**src/rtl/nrzi_frame_decoder.sv**
```systemverilog
// Toggle-encoded line receiver: recovers bits by XOR of successive line levels,
// hunts for a sync word, then delivers FRAME_WORDS words over a one-deep valid/ready buffer.
module nrzi_frame_decoder #(
  parameter int unsigned       DATA_W      = 8,
  parameter logic [DATA_W-1:0] SYNC_WORD   = 8'h7E,
  parameter int unsigned       FRAME_WORDS = 2
) (
  input  logic              clk,
  input  logic              rst,
  input  logic              line_in,
  input  logic              in_valid,
  output logic [DATA_W-1:0] out_data,
  output logic              out_valid,
  input  logic              out_ready,
  output logic              in_sync,
  output logic              frame_done,
  output logic              overflow
);

  localparam int unsigned CNT_W = (DATA_W > 1) ? $clog2(DATA_W) : 1;
  localparam int unsigned WC_W  = (FRAME_WORDS > 1) ? $clog2(FRAME_WORDS) : 1;
  localparam logic [CNT_W-1:0] BIT_LAST  = CNT_W'(DATA_W - 1);
  localparam logic [WC_W-1:0]  WORD_LAST = WC_W'(FRAME_WORDS - 1);

  typedef enum logic {HUNT, DATA} state_t;

  state_t            state, state_nxt;
  logic              prev_line;
  logic [DATA_W-1:0] sync_sr, data_sr;
  logic [CNT_W-1:0]  bit_cnt;
  logic [WC_W-1:0]   word_cnt;

  logic              dec_bit;
  logic [DATA_W-1:0] sync_nxt, word_nxt;
  logic              sync_hit, word_done, frame_end;

  assign dec_bit   = line_in ^ prev_line;
  assign sync_nxt  = {sync_sr[DATA_W-2:0], dec_bit};
  assign word_nxt  = {dec_bit, data_sr[DATA_W-1:1]};
  assign sync_hit  = (state == HUNT) && in_valid && (sync_nxt == SYNC_WORD);
  assign word_done = (state == DATA) && in_valid && (bit_cnt == BIT_LAST);
  assign frame_end = word_done && (word_cnt == WORD_LAST);

  always_ff @(posedge clk) begin
    if (rst) state <= HUNT;
    else     state <= state_nxt;
  end

  always_comb begin
    state_nxt = state;
    case (state)
      HUNT: if (sync_hit)  state_nxt = DATA;
      DATA: if (frame_end) state_nxt = HUNT;
      default: state_nxt = HUNT;
    endcase
  end

  always_comb begin
    in_sync = (state == DATA);
  end

  always_ff @(posedge clk) begin
    if (rst) begin
      prev_line <= 1'b0;
      sync_sr   <= '0;
      data_sr   <= '0;
      bit_cnt   <= '0;
      word_cnt  <= '0;
    end else if (in_valid) begin
      prev_line <= line_in;
      if (state == HUNT) begin
        // Shifter is cleared on a hit so the next hunt starts from a clean history.
        sync_sr <= sync_hit ? '0 : sync_nxt;
        if (sync_hit) begin
          bit_cnt  <= '0;
          word_cnt <= '0;
        end
      end else begin
        data_sr <= word_nxt;
        bit_cnt <= (bit_cnt == BIT_LAST) ? '0 : bit_cnt + 1'b1;
        if (word_done) word_cnt <= word_cnt + 1'b1;
      end
    end
  end

  // One holding register: a word completing against a stalled output is dropped.
  always_ff @(posedge clk) begin
    if (rst) begin
      out_data   <= '0;
      out_valid  <= 1'b0;
      overflow   <= 1'b0;
      frame_done <= 1'b0;
    end else begin
      frame_done <= frame_end;
      if (word_done) begin
        if (!out_valid || out_ready) begin
          out_data  <= word_nxt;
          out_valid <= 1'b1;
        end else begin
          overflow <= 1'b1;
        end
      end else if (out_valid && out_ready) begin
        out_valid <= 1'b0;
      end
    end
  end

endmodule

```
**config.mk**
```make
export PLATFORM = ihp-sg13g2
export DESIGN_NAME = nrzi_frame_decoder
export DESIGN_NICKNAME = d
export VERILOG_FILES = /design/src/rtl/nrzi_frame_decoder.sv
export SDC_FILE = /design/constraint.sdc
export NUM_CORES = 1
export LEC_CHECK = 0
export ABC_AREA = 1
export ABC_CLOCK_PERIOD_IN_PS = 800
export BUFFER_PORTS_ARGS = -buffer_cell sg13g2_buf_2
export CAP_MARGIN = 20
export CELL_PAD_IN_SITES_DETAIL_PLACEMENT = 1
export CELL_PAD_IN_SITES_GLOBAL_PLACEMENT = 1
export CORE_MARGIN = 25
export CORE_UTILIZATION = 33
export CTS_CLUSTER_DIAMETER = 60
export CTS_CLUSTER_SIZE = 5
export DETAILED_ROUTE_END_ITERATION = 16
export PLACE_DENSITY = 0.75
export SLEW_MARGIN = 20
export SYNTH_ARGS = -nofsm -noshare
export SYNTH_HDL_FRONTEND = slang
export SYNTH_SLANG_ARGS = --single-unit
```
**constraint.sdc**
```tcl
create_clock -name clk -period 0.8 [get_ports clk]
set_input_delay 0.08 -clock clk [delete_from_list [all_inputs] [get_ports clk]]
set_output_delay 0.08 -clock clk [all_outputs]
set_load 0.005 [all_outputs]
```
Word-level counts from Yosys, hierarchy flattened. Index checks and enable logic that the tools add are counted.

Flip-flop bits (word level): 32. Word-level logic and storage cells: 49.

Multiplexer cells: 13. Reductions and logical operators: 17. $add $sub $neg: 2. Equal/unequal tests: 4. Bitwise operators: 3.

Operators by type and width (number): $reduce_and 2->1 (6); $mux 3 (3); $eq 8x7->1 const B (1); $mux 1 (8); $mux 7 (1); $logic_and 1x1->1 (6); $ne 2x1->1 const B (2); $reduce_bool 2->1 (2); $add 3x1->3 const B (1); $eq 3x3->1 const B (1); $reduce_and 3->1 (1); $not 1->1 (2); $pmux 1 s2 (1); $add 1x1->1 const B (1); $logic_not 1->1 (1); $logic_or 1x1->1 (1); $xor 1x1->1 (1).

Logic depth before layout (Yosys ltp). Gate-level depths: netlist of the first run.

Depth in word-level cells: 5. Gate-level depth with buffers: 8. Depth with buffers taken out: 8.

Worst setup path before layout of the first run. No wires, ideal clock.

Path kind: reg2reg. Start: register state (netlist: in_sync). End: register out_data[7]. Cell stages (with the launch flop): 7. Data arrival time: 764 ps. Slack: -86 ps. Setup time: 122 ps. Path buffers: 1. Path through: dfrbpq_1 -> nand2_2 -> nor3_2 -> nand2_2 -> buf_4 -> o21ai_1 -> a21oi_1.

Cells in the longest elaborated chain, start to end: 3.

Ends and longest elaborated chain: start: declaration (RTL line 27) `state_t state, state_nxt;`; start signal: assignment (RTL line 46) `else state <= state_nxt;`; $logic_and 1x1->1 (2 in a row) (RTL line 41) `assign word_done = (state == DATA) && in_valid && (bit_cnt == BIT_LAST);`; $reduce_and 2->1 (no source line); end signal: assignment (RTL line 97) `out_data <= word_nxt;`; end: declaration (RTL line 12) `output logic [DATA_W-1:0] out_data,`.

No other way between the ends. A chain may end at the register's enable or synchronous reset.

Worst setup path in the final report of the first run.
Start: register state (netlist: in_sync). End: register sync_sr[4].

Cells in the longest elaborated chain, start to end: 4.

Ends and longest elaborated chain: $not 1->1 * (RTL line 40) `assign sync_hit = (state == HUNT) && in_valid && (sync_nxt == SYNC_WORD);`; $logic_and 1x1->1 (2 in a row) (RTL line 40); $mux 7 (RTL line 73) `sync_sr <= sync_hit ? '0 : sync_nxt;`; end signal: assignment (RTL line 73); end: declaration (RTL line 29) `logic [DATA_W-1:0] sync_sr, data_sr;`.

Mark *: on every way between the ends. The rest lies on a longest branch, timed or not.

==> results of run 1 <==
[synth_stat cells (2+ instances only)]
master	instances	area, sq um
buf_1	3	21.8
o21ai_1	22	200
nand2_2	2	21.8
buf_2	2	18.1
a21oi_1	28	254
nor3_1	2	18.1
nor2_1	9	65.3
nand2_1	15	109
nand3_1	5	45.4
inv_1	25	136
dfrbpq_1	31	1520
nand2b_1	3	27.2
[cells by family after synthesis]
| kind of cell | Yosys count |
|---|---|
| XOR/XNOR | 1 |
| flip-flops | 31 |
| buffers and inverters | 31 |
| AO/OA/AOI/OAI | 51 |
| AND/OR/NAND/NOR | 37 |
| other | 1 |
[sequential cells by signal (all words and copies together), names as in the netlist, 3 cells and up]
signal    flops
bit_cnt       3
data_sr       7
out_data      8
sync_sr       7
[per-stage QoR]
stage / cell area, sq um / setup TNS [ns] / std cells
final: 3590 / -1.44 / 253
after floorplan: 2730 / -0.165 / 182
after CTS: 3460 / -1.02 / 248
after global placement: 3160 / -0.677 / 228
after global routing: 3590 / -2.68 / 253
after detailed placement: 3160 / -1.26 / 228
[area by class of cell]
cell class              count  area, sq um  share of cell area, %
repair buffers             62          668                   18.6
tie cells                  31          225                   6.27
inverters                  25          154                   4.30
multi-input cells          89          847                   23.6
flip-flops and latches     31         1520                   42.4
clock buffers              14          167                   4.65
clock inverters             1         5.44                  0.152
[worst paths after layout]
kind / from / endpoint / slack, ns / depth (start not counted)
worst max register to register: in_sync / sync_sr[4] / -0.12 / 7
worst min register to register: out_data[1] / out_data[1] / 0.28 / 2
worst max-delay path: in_sync / sync_sr[4] / -0.12 / 7
worst min-delay path: line_in / prev_line / 0.04 / 3
[worst min-delay path, delay by kind of cell]
| family | cells | cell delay (ns) |
|---|---|---|
| compound gates | 1 | 0.05 |
| buf+inv | 2 | 0.11 |
[routing by layer]
metal | part of all wire [%] | wire, um
Metal2 | 59 | 2930
Metal3 | 40 | 1980
Metal4 | 1.8 | 89
Metal5 | 0 | 0
[report_power, final]
part	internal, uW	total, uW	switching, uW
logic	59.0	146	87.1
clock network	484	868	384
registers	2120	2130	7.54
[repair_timing]
| item | CTS | global route |
|---|---|---|
| setup endpoints to repair | 22 | 29 |
| setup buffers | 5 | 6 |
| pin swaps | 5 | 3 |
| endpoints found under the hold margin | 0 | 0 |
| gates resized for setup | 21 | 16 |
==> metrics, run 1 <==
run status=complete, but fails checks; Yosys warning total=1; vias in the first global route=1274; max-fanout violation count=0; 1st-iter DRT viols=31; # hold bufs at CTS=0; initial antenna violation count=0; Die Width=137 um; drt total wl=5000 um; Routed Antenna Nets=0; Synth Register Bits=31; crit-path leading delay family=simple AND/OR/NAND/NOR gates; first-pass GRT wire length=7520 um; Initial Util=34.8%; CP peak stage delay=0.19 ns; Simple-Gate Fraction of Synth Area=12.1%; ANT cells=0; final period utilization=114%; unrepaired setup endpoints after global routing=yes; GRT Overall Usage=3.59%; clk buf depth=2; Area growth, synth to finish=43.7%; worst path bufs/invs=2; largest family of logic cells by synthesized area=compound AO/OA/AOI/OAI gates; htree depth=3; Startpoint Class=register; failing checks=setup timing; Top FF cell, synth=dfrbpq_1; Place WS=-0.124 ns; P_leak=0.215 uW; Critical Path AT=1.02 ns; Seq/Total Area, Yosys=60.8%; standard-cell row count=22; Worst-path clk slew=0.04 ns; via/cell ratio=4.87; Buffers on Ports=16; Hold Path Class=input pin to register; final core utilization=50.0%; critical path's slowest cell=dfrbpq_2; skew final=0.0104 ns; fraction of the mapped netlist area in compound gates=18.6%; share of layout cells above drive strength 1=26.5%; core region area=7190 sq um; crit path time final=0.915 ns; Metal3 Use GR=5.33%; DP Wirelength=3420 um; clock sink count=31; grt total ovfl=0; library cells used by synthesis=17; largest net degree at the start of global routing=9; Least-Margin Pin Slew=0.190 ns; Worst VDD drop=6.06 mV; cell count after synthesis=152; Die Footprint=18800 sq um; commonest non-fill, non-tap cell in the layout=buf_1; critical path class=register to register; Filler cells=528; Mapped Area=2500 sq um; Die H=137 um; worst rel slew slack=92.4%; Critical Path RT=0.90 ns; CTS Root Cell=buf_4; CTS Buf Count=9; sequence of cells on the critical path=inv_2 > nand3_1 > nor2_2 > nand2_2 > buf_1 > a22oi_1 > nor2_1; # DRC=0; Placer Congestion=0.445; syn avg cell area=16.4 sq um; Peak Freq=1090 MHz; total number of vias=1232; Slew Viols, Final=0; DRT Pass-1 Iters=4; Well Taps=0; Overall Power=3140 uW; CP max FO=6; Metal4 Use GR=0%; PD cells=876 nW/um^2; multiplexer share of the synthesized area=0%; Final Hold Fails=0; type of destination of the critical path=register; endpoints failing setup=20; num ports=17; PnR worst setup slack=-0.115 ns; post-synthesis xor/xnor area fraction=0.581%; CTS tree=done; wire per inst=19.8 um; global routing usage on Metal2=9.49%; final net count=254; most frequent cells in the layout=34 x buf_1, 31 x tiehi, 28 x dfrbpq_1; layer with the highest usage=Metal2; worst skew pair latency=0.22 ns; Hold Worst Slack=0.0445 ns; max cap viols=0
Note: power is estimated with default switching activity, not from simulation.
==> run 2: changes to the inputs <==
--- a/config.mk
+++ b/config.mk
@@ -16,7 +16,7 @@
 export CTS_CLUSTER_DIAMETER = 60
 export CTS_CLUSTER_SIZE = 5
 export DETAILED_ROUTE_END_ITERATION = 16
-export PLACE_DENSITY = 0.75
+export PLACE_DENSITY_LB_ADDON = 0.15
 export SLEW_MARGIN = 20
 export SYNTH_ARGS = -nofsm -noshare
 export SYNTH_HDL_FRONTEND = slang
==> metrics, run 2 (same netlist as run 1, synthesis figures left out) <==
commonest non-fill, non-tap cell in the layout=buf_1; # DRC=0 (unchanged); standard-cell row count=22 (unchanged); Filler cells=511 (-3.2%); Startpoint Class=register; PD cells=886 nW/um^2 (+1.2%); Slew Viols, Final=0 (unchanged); CP peak stage delay=0.20 ns (about the same); max cap viols=0 (unchanged); 1st-iter DRT viols=27 (-13%); GRT Overall Usage=3.82% (+0.23 points); largest net degree at the start of global routing=9 (unchanged); Critical Path AT=0.97 ns (-0.05 ns); num ports=17 (unchanged); critical path's slowest cell=dfrbpq_2; Reg with most FFs=out_data; Critical Path RT=0.90 ns (about the same); initial antenna violation count=0 (unchanged); max reg flops=8 (unchanged); final core utilization=49.7% (-0.28 points); TNS Setup=-0.812 ns (+0.631 ns); P_leak=0.218 uW (+1.3%); endpoints failing setup=19 (-5.0%); grt total ovfl=0 (unchanged); via/cell ratio=4.74 (-2.7%); Well Taps=0 (unchanged); final period utilization=109% (-5.4 points); DRT Pass-1 Iters=3 (-1); drt total wl=4970 um (-0.54%); Area growth, synth to finish=42.9%; worst rel slew slack=93.7% (+1.3 points); core region area=7190 sq um (unchanged); first-pass GRT wire length=8010 um (+6.5%); Worst VDD drop=5.71 mV (-5.6%); max-fanout violation count=0 (unchanged); final net count=256 (+0.79%); run status=complete, but fails checks; total number of vias=1213 (-1.5%); CTS Buf Count=9 (unchanged); crit path time final=0.872 ns (-0.0432 ns); FF+latch area=1520 sq um (unchanged); Overall Power=3160 uW (+0.64%); Buffers on Ports=16 (unchanged); share of layout cells above drive strength 1=27.0% (+0.47 points); clk buf depth=2 (unchanged); most frequent cells in the layout=40 x buf_1, 31 x tiehi, 28 x dfrbpq_1; Die Width=137 um (unchanged); Routed Antenna Nets=0 (unchanged); sequence of cells on the critical path=inv_2 > nand3_1 > nor2_1 > nand2_2 > buf_1 > a22oi_1 > nor2_1; clock sink count=31 (unchanged); failing checks=setup timing; DP Wirelength=3560 um (+4.2%); ANT cells=0 (unchanged); Placer Congestion=0.445 (about the same); Metal3 WL post-DR=1880 um (-5.0%); CTS tree=done; CTS Root Cell=buf_4; PnR worst setup slack=-0.0721 ns (+0.0432 ns); Final Hold Fails=0 (unchanged); Hold Path Class=input pin to register; skew final=0.00514 ns (-0.00522 ns); Die H=137 um (unchanged); unrepaired setup endpoints after global routing=yes; Top Registers=out_data (8), data_sr (7), sync_sr (7); Hold Worst Slack=0.0331 ns (-0.0114 ns); Metal2 Wirelength=3070 um (+4.6%); multi-input logic area=875 sq um (+3.2%); most used cell, CP=nor2_1; type of destination of the critical path=register; Peak Freq=1150 MHz (+5.0%); Die Footprint=18800 sq um (unchanged); wire per inst=19.4 um (-1.7%); Initial Util=34.8% (unchanged); Least-Margin Pin Slew=0.158 ns (-0.0320 ns); worst skew pair latency=0.22 ns (about the same); DR WL Metal4=26 um (-71%); vias in the first global route=1310 (+2.8%); htree depth=3 (unchanged); critical path class=register to register; CP max FO=6 (unchanged); Worst-path clk slew=0.04 ns (about the same)
[run 2: changes by cell type in the layout (fill, tap and decap cells not counted)]
cell / previous run / this run
buf_1: 34 / 40
a21oi_1: 22 / 17
a21oi_2: 6 / 11
buf_16: 1 / 0
buf_4: 10 / 9
buf_8: 8 / 7
inv_4: 0 / 1
inv_8: 1 / 0
[run 2: through the flow]
stage | area, sq um | instances | worst slack (ns)
after global placement | 3120 | 232 | -0.0553
after detailed placement | 3120 | 232 | -0.112
after floorplan | 2730 | 182 | -0.0556
final | 3570 | 256 | -0.0721
after CTS | 3470 | 254 | -0.0576
after global routing | 3570 | 256 | -0.147
[run 2: worst paths after layout]
| path | startpoint | to | slack [ns] | depth (start not counted) |
|---|---|---|---|---|
| worst min register to register | out_data[3] | out_data[3] | 0.29 | 2 |
| worst max register to register | in_sync | sync_sr[4] | -0.07 | 7 |
| worst max-delay path | in_sync | sync_sr[4] | -0.07 | 7 |
| worst min-delay path | line_in | prev_line | 0.03 | 3 |
[run 2: area by class of cell]
| cell class | count | share of cell area, % |
|---|---|---|
| Sequential cell | 31 | 42.7 |
| Multi-Input combinational cell | 89 | 24.5 |
| Clock inverter | 1 | 0.152 |
| Tie cell | 31 | 6.30 |
| Timing Repair Buffer | 64 | 17.4 |
| Inverter | 25 | 4.12 |
| Clock buffer | 15 | 4.88 |
[run 2: per-layer routing]
layer	global-route usage, %	vias to the layer above	share of wire, %
Metal4	0	0	0.52
Metal2	10.3	516	62
Metal3	5.50	4	38
Metal5	0	-	0
Metal1	-	693	-
[run 2: timing repair]
action                                  in CTS  in global routing
hold endpoints to repair                     0                  0
resized for setup                           25                 17
hold buffers                                 0                  0
pin swaps                                    6                  7
setup buffers                                6                  2
endpoints found under the setup margin      25                 28
[run 2: power breakdown]
| group | internal [uW] | switching, uW |
|---|---|---|
| Combinational | 51.9 | 87.5 |
| Sequential | 2120 | 7.00 |
| Clock | 499 | 396 |
[run 2: worst max-delay path: cells and delay by family, from the launching register on]
| kind | cells | cell delay (ns) |
|---|---|---|
| DFF | 1 | 0.20 |
| AOI/OAI and AO/OA | 1 | 0.08 |
| buffers and inverters | 2 | 0.13 |
| and+or+nand+nor | 4 | 0.34 |
==> run 3: changes to the inputs <==
--- a/config.mk
+++ b/config.mk
@@ -17,6 +17,7 @@
 export CTS_CLUSTER_SIZE = 5
 export DETAILED_ROUTE_END_ITERATION = 16
 export PLACE_DENSITY_LB_ADDON = 0.15
+export RECOVER_POWER = 50
 export SLEW_MARGIN = 20
 export SYNTH_ARGS = -nofsm -noshare
 export SYNTH_HDL_FRONTEND = slang
==> metrics, run 3 (same netlist as run 1, synthesis figures left out) <==
1st-iter DRT viols=28 (+3.7%); run status=complete, but fails checks; initial antenna violation count=0 (unchanged); vias in the first global route=1310 (unchanged); sequence of cells on the critical path=inv_2 > nand3_1 > nor2_1 > nand2_2 > buf_1 > a22oi_1 > nor2_1; htree depth=3 (unchanged); Critical Path AT=0.97 ns (about the same); non-filler instance count after layout=256 (unchanged); # DRC=0 (unchanged); Least-Margin Pin Slew=0.158 ns (unchanged); Die H=137 um (unchanged); FF+latch area=1520 sq um (unchanged); PD cells=890 nW/um^2 (+0.47%); via/cell ratio=4.75 (+0.16%); first-pass GRT wire length=8010 um (unchanged); Place WS=-0.112 ns (unchanged); Worst R2R Setup Slack=-0.07 ns (about the same); Well Taps=0 (unchanged); # hold bufs at CTS=0 (unchanged); largest net degree at the start of global routing=9 (unchanged); crit path time final=0.872 ns (-0.00000150 ns); PnR worst setup slack=-0.0721 ns (+0.00000150 ns); grt total ovfl=0 (unchanged); max reg flops=8 (unchanged); Peak Freq=1150 MHz (unchanged); Buffers on Ports=16 (unchanged); unrepaired setup endpoints after global routing=yes; max cap viols=0 (unchanged); Critical Path RT=0.90 ns (about the same); DP Wirelength=3560 um (unchanged); failing checks=setup timing; worst rel slew slack=93.7% (unchanged); most used cell, CP=nor2_1; Hold Path Class=input pin to register; DRT Pass-1 Iters=3 (unchanged); worst skew pair latency=0.22 ns (about the same); endpoints failing setup=19 (unchanged); GRT Overall Usage=3.82% (unchanged); Worst-path clk slew=0.04 ns (about the same); CTS tree=done; Initial Util=34.8% (unchanged); Die Width=137 um (unchanged); Filler cells=515 (+0.78%); skew final=0.00453 ns (-0.000608 ns); multi-input logic area=875 sq um (unchanged); Hold Worst Slack=0.0333 ns (+0.000262 ns); final period utilization=109% (about the same); clock sink count=31 (unchanged); CP max FO=6 (unchanged); post-route cell area=3560 sq um (-0.41%); Routed Antenna Nets=0 (unchanged); CP peak stage delay=0.20 ns (about the same); Area growth, synth to finish=42.3%; dpl cell area=3120 sq um (unchanged); Reg with most FFs=out_data; Top Registers=out_data (8), data_sr (7), sync_sr (7); ANT cells=0 (unchanged); total number of vias=1215 (+0.16%); num ports=17 (unchanged); Slew Viols, Final=0 (unchanged); Placer Congestion=0.445 (unchanged); P_leak=0.217 uW (-0.33%); final net count=256 (unchanged); commonest non-fill, non-tap cell in the layout=buf_1; CTS Buf Count=9 (unchanged); CTS Root Cell=buf_4; Die Footprint=18800 sq um (unchanged); standard-cell row count=22 (unchanged); max-fanout violation count=0 (unchanged); placed cells=232 (unchanged); Worst VDD drop=6.98 mV (+22%); core region area=7190 sq um (unchanged); Final Hold Fails=0 (unchanged); type of destination of the critical path=register; wire per inst=19.4 um (-0.16%); clk buf depth=2 (unchanged); drt total wl=4960 um (-0.16%); final core utilization=49.5% (-0.20 points); critical path's slowest cell=dfrbpq_2; critical path class=register to register; most frequent cells in the layout=48 x buf_1, 31 x tiehi, 28 x dfrbpq_1; Startpoint Class=register; share of layout cells above drive strength 1=23.8% (-3.1 points)
[run 3: worst max-delay path: cells and delay by family (launching register included)]
family / cells / cell delay (ns)
and+or+nand+nor: 4 / 0.34
DFF: 1 / 0.20
buffers and inverters: 2 / 0.13
AOI/OAI and AO/OA: 1 / 0.08
[run 3: metrics by stage]
stage	setup TNS, ns	total power [uW]
after global routing	-2.05	3300
final	-0.810	3170
after floorplan	-0.165	2210
after detailed placement	-1.14	2260
after global placement	-0.512	2260
after CTS	-0.768	3180
[run 3: area by class of cell]
type,count,share of cell area (%)
repair buffers,64,17.0
clock inverters,1,0.153
clock buffers,15,4.90
multi-input cells,89,24.6
inverters,25,4.13
tie cells,31,6.33
flip-flops and latches,31,42.9
[run 3: worst paths after layout]
| kind | from | end | cells past startpoint |
|---|---|---|---|
| setup / recovery | in_sync | sync_sr[4] | 7 |
| hold / removal | line_in | prev_line | 3 |
| setup reg to reg | in_sync | sync_sr[4] | 7 |
| hold reg to reg | out_data[3] | out_data[3] | 2 |
[run 3: metal layers]
metal / vias to the layer above / wire length, um / track usage [%]
Metal1: 693 / - / -
Metal2: 518 / 3060 / 10.3
Metal3: 4 / 1880 / 5.50
Metal4: 0 / 26 / 0
Metal5: - / 0 / 0
[run 3: timing repair]
item / CTS / global route
hold endpoints to repair: 0 / 0
gates resized for setup: 25 / 17
gates cloned: 0 / 0
endpoints found under the setup margin: 25 / 28
setup buffers: 6 / 2
pin swaps: 6 / 7
[run 3: report_power, final]
group / internal (uW) / switching [uW]
logic: 51.9 / 87.4
clock network: 499 / 398
registers: 2120 / 7.00
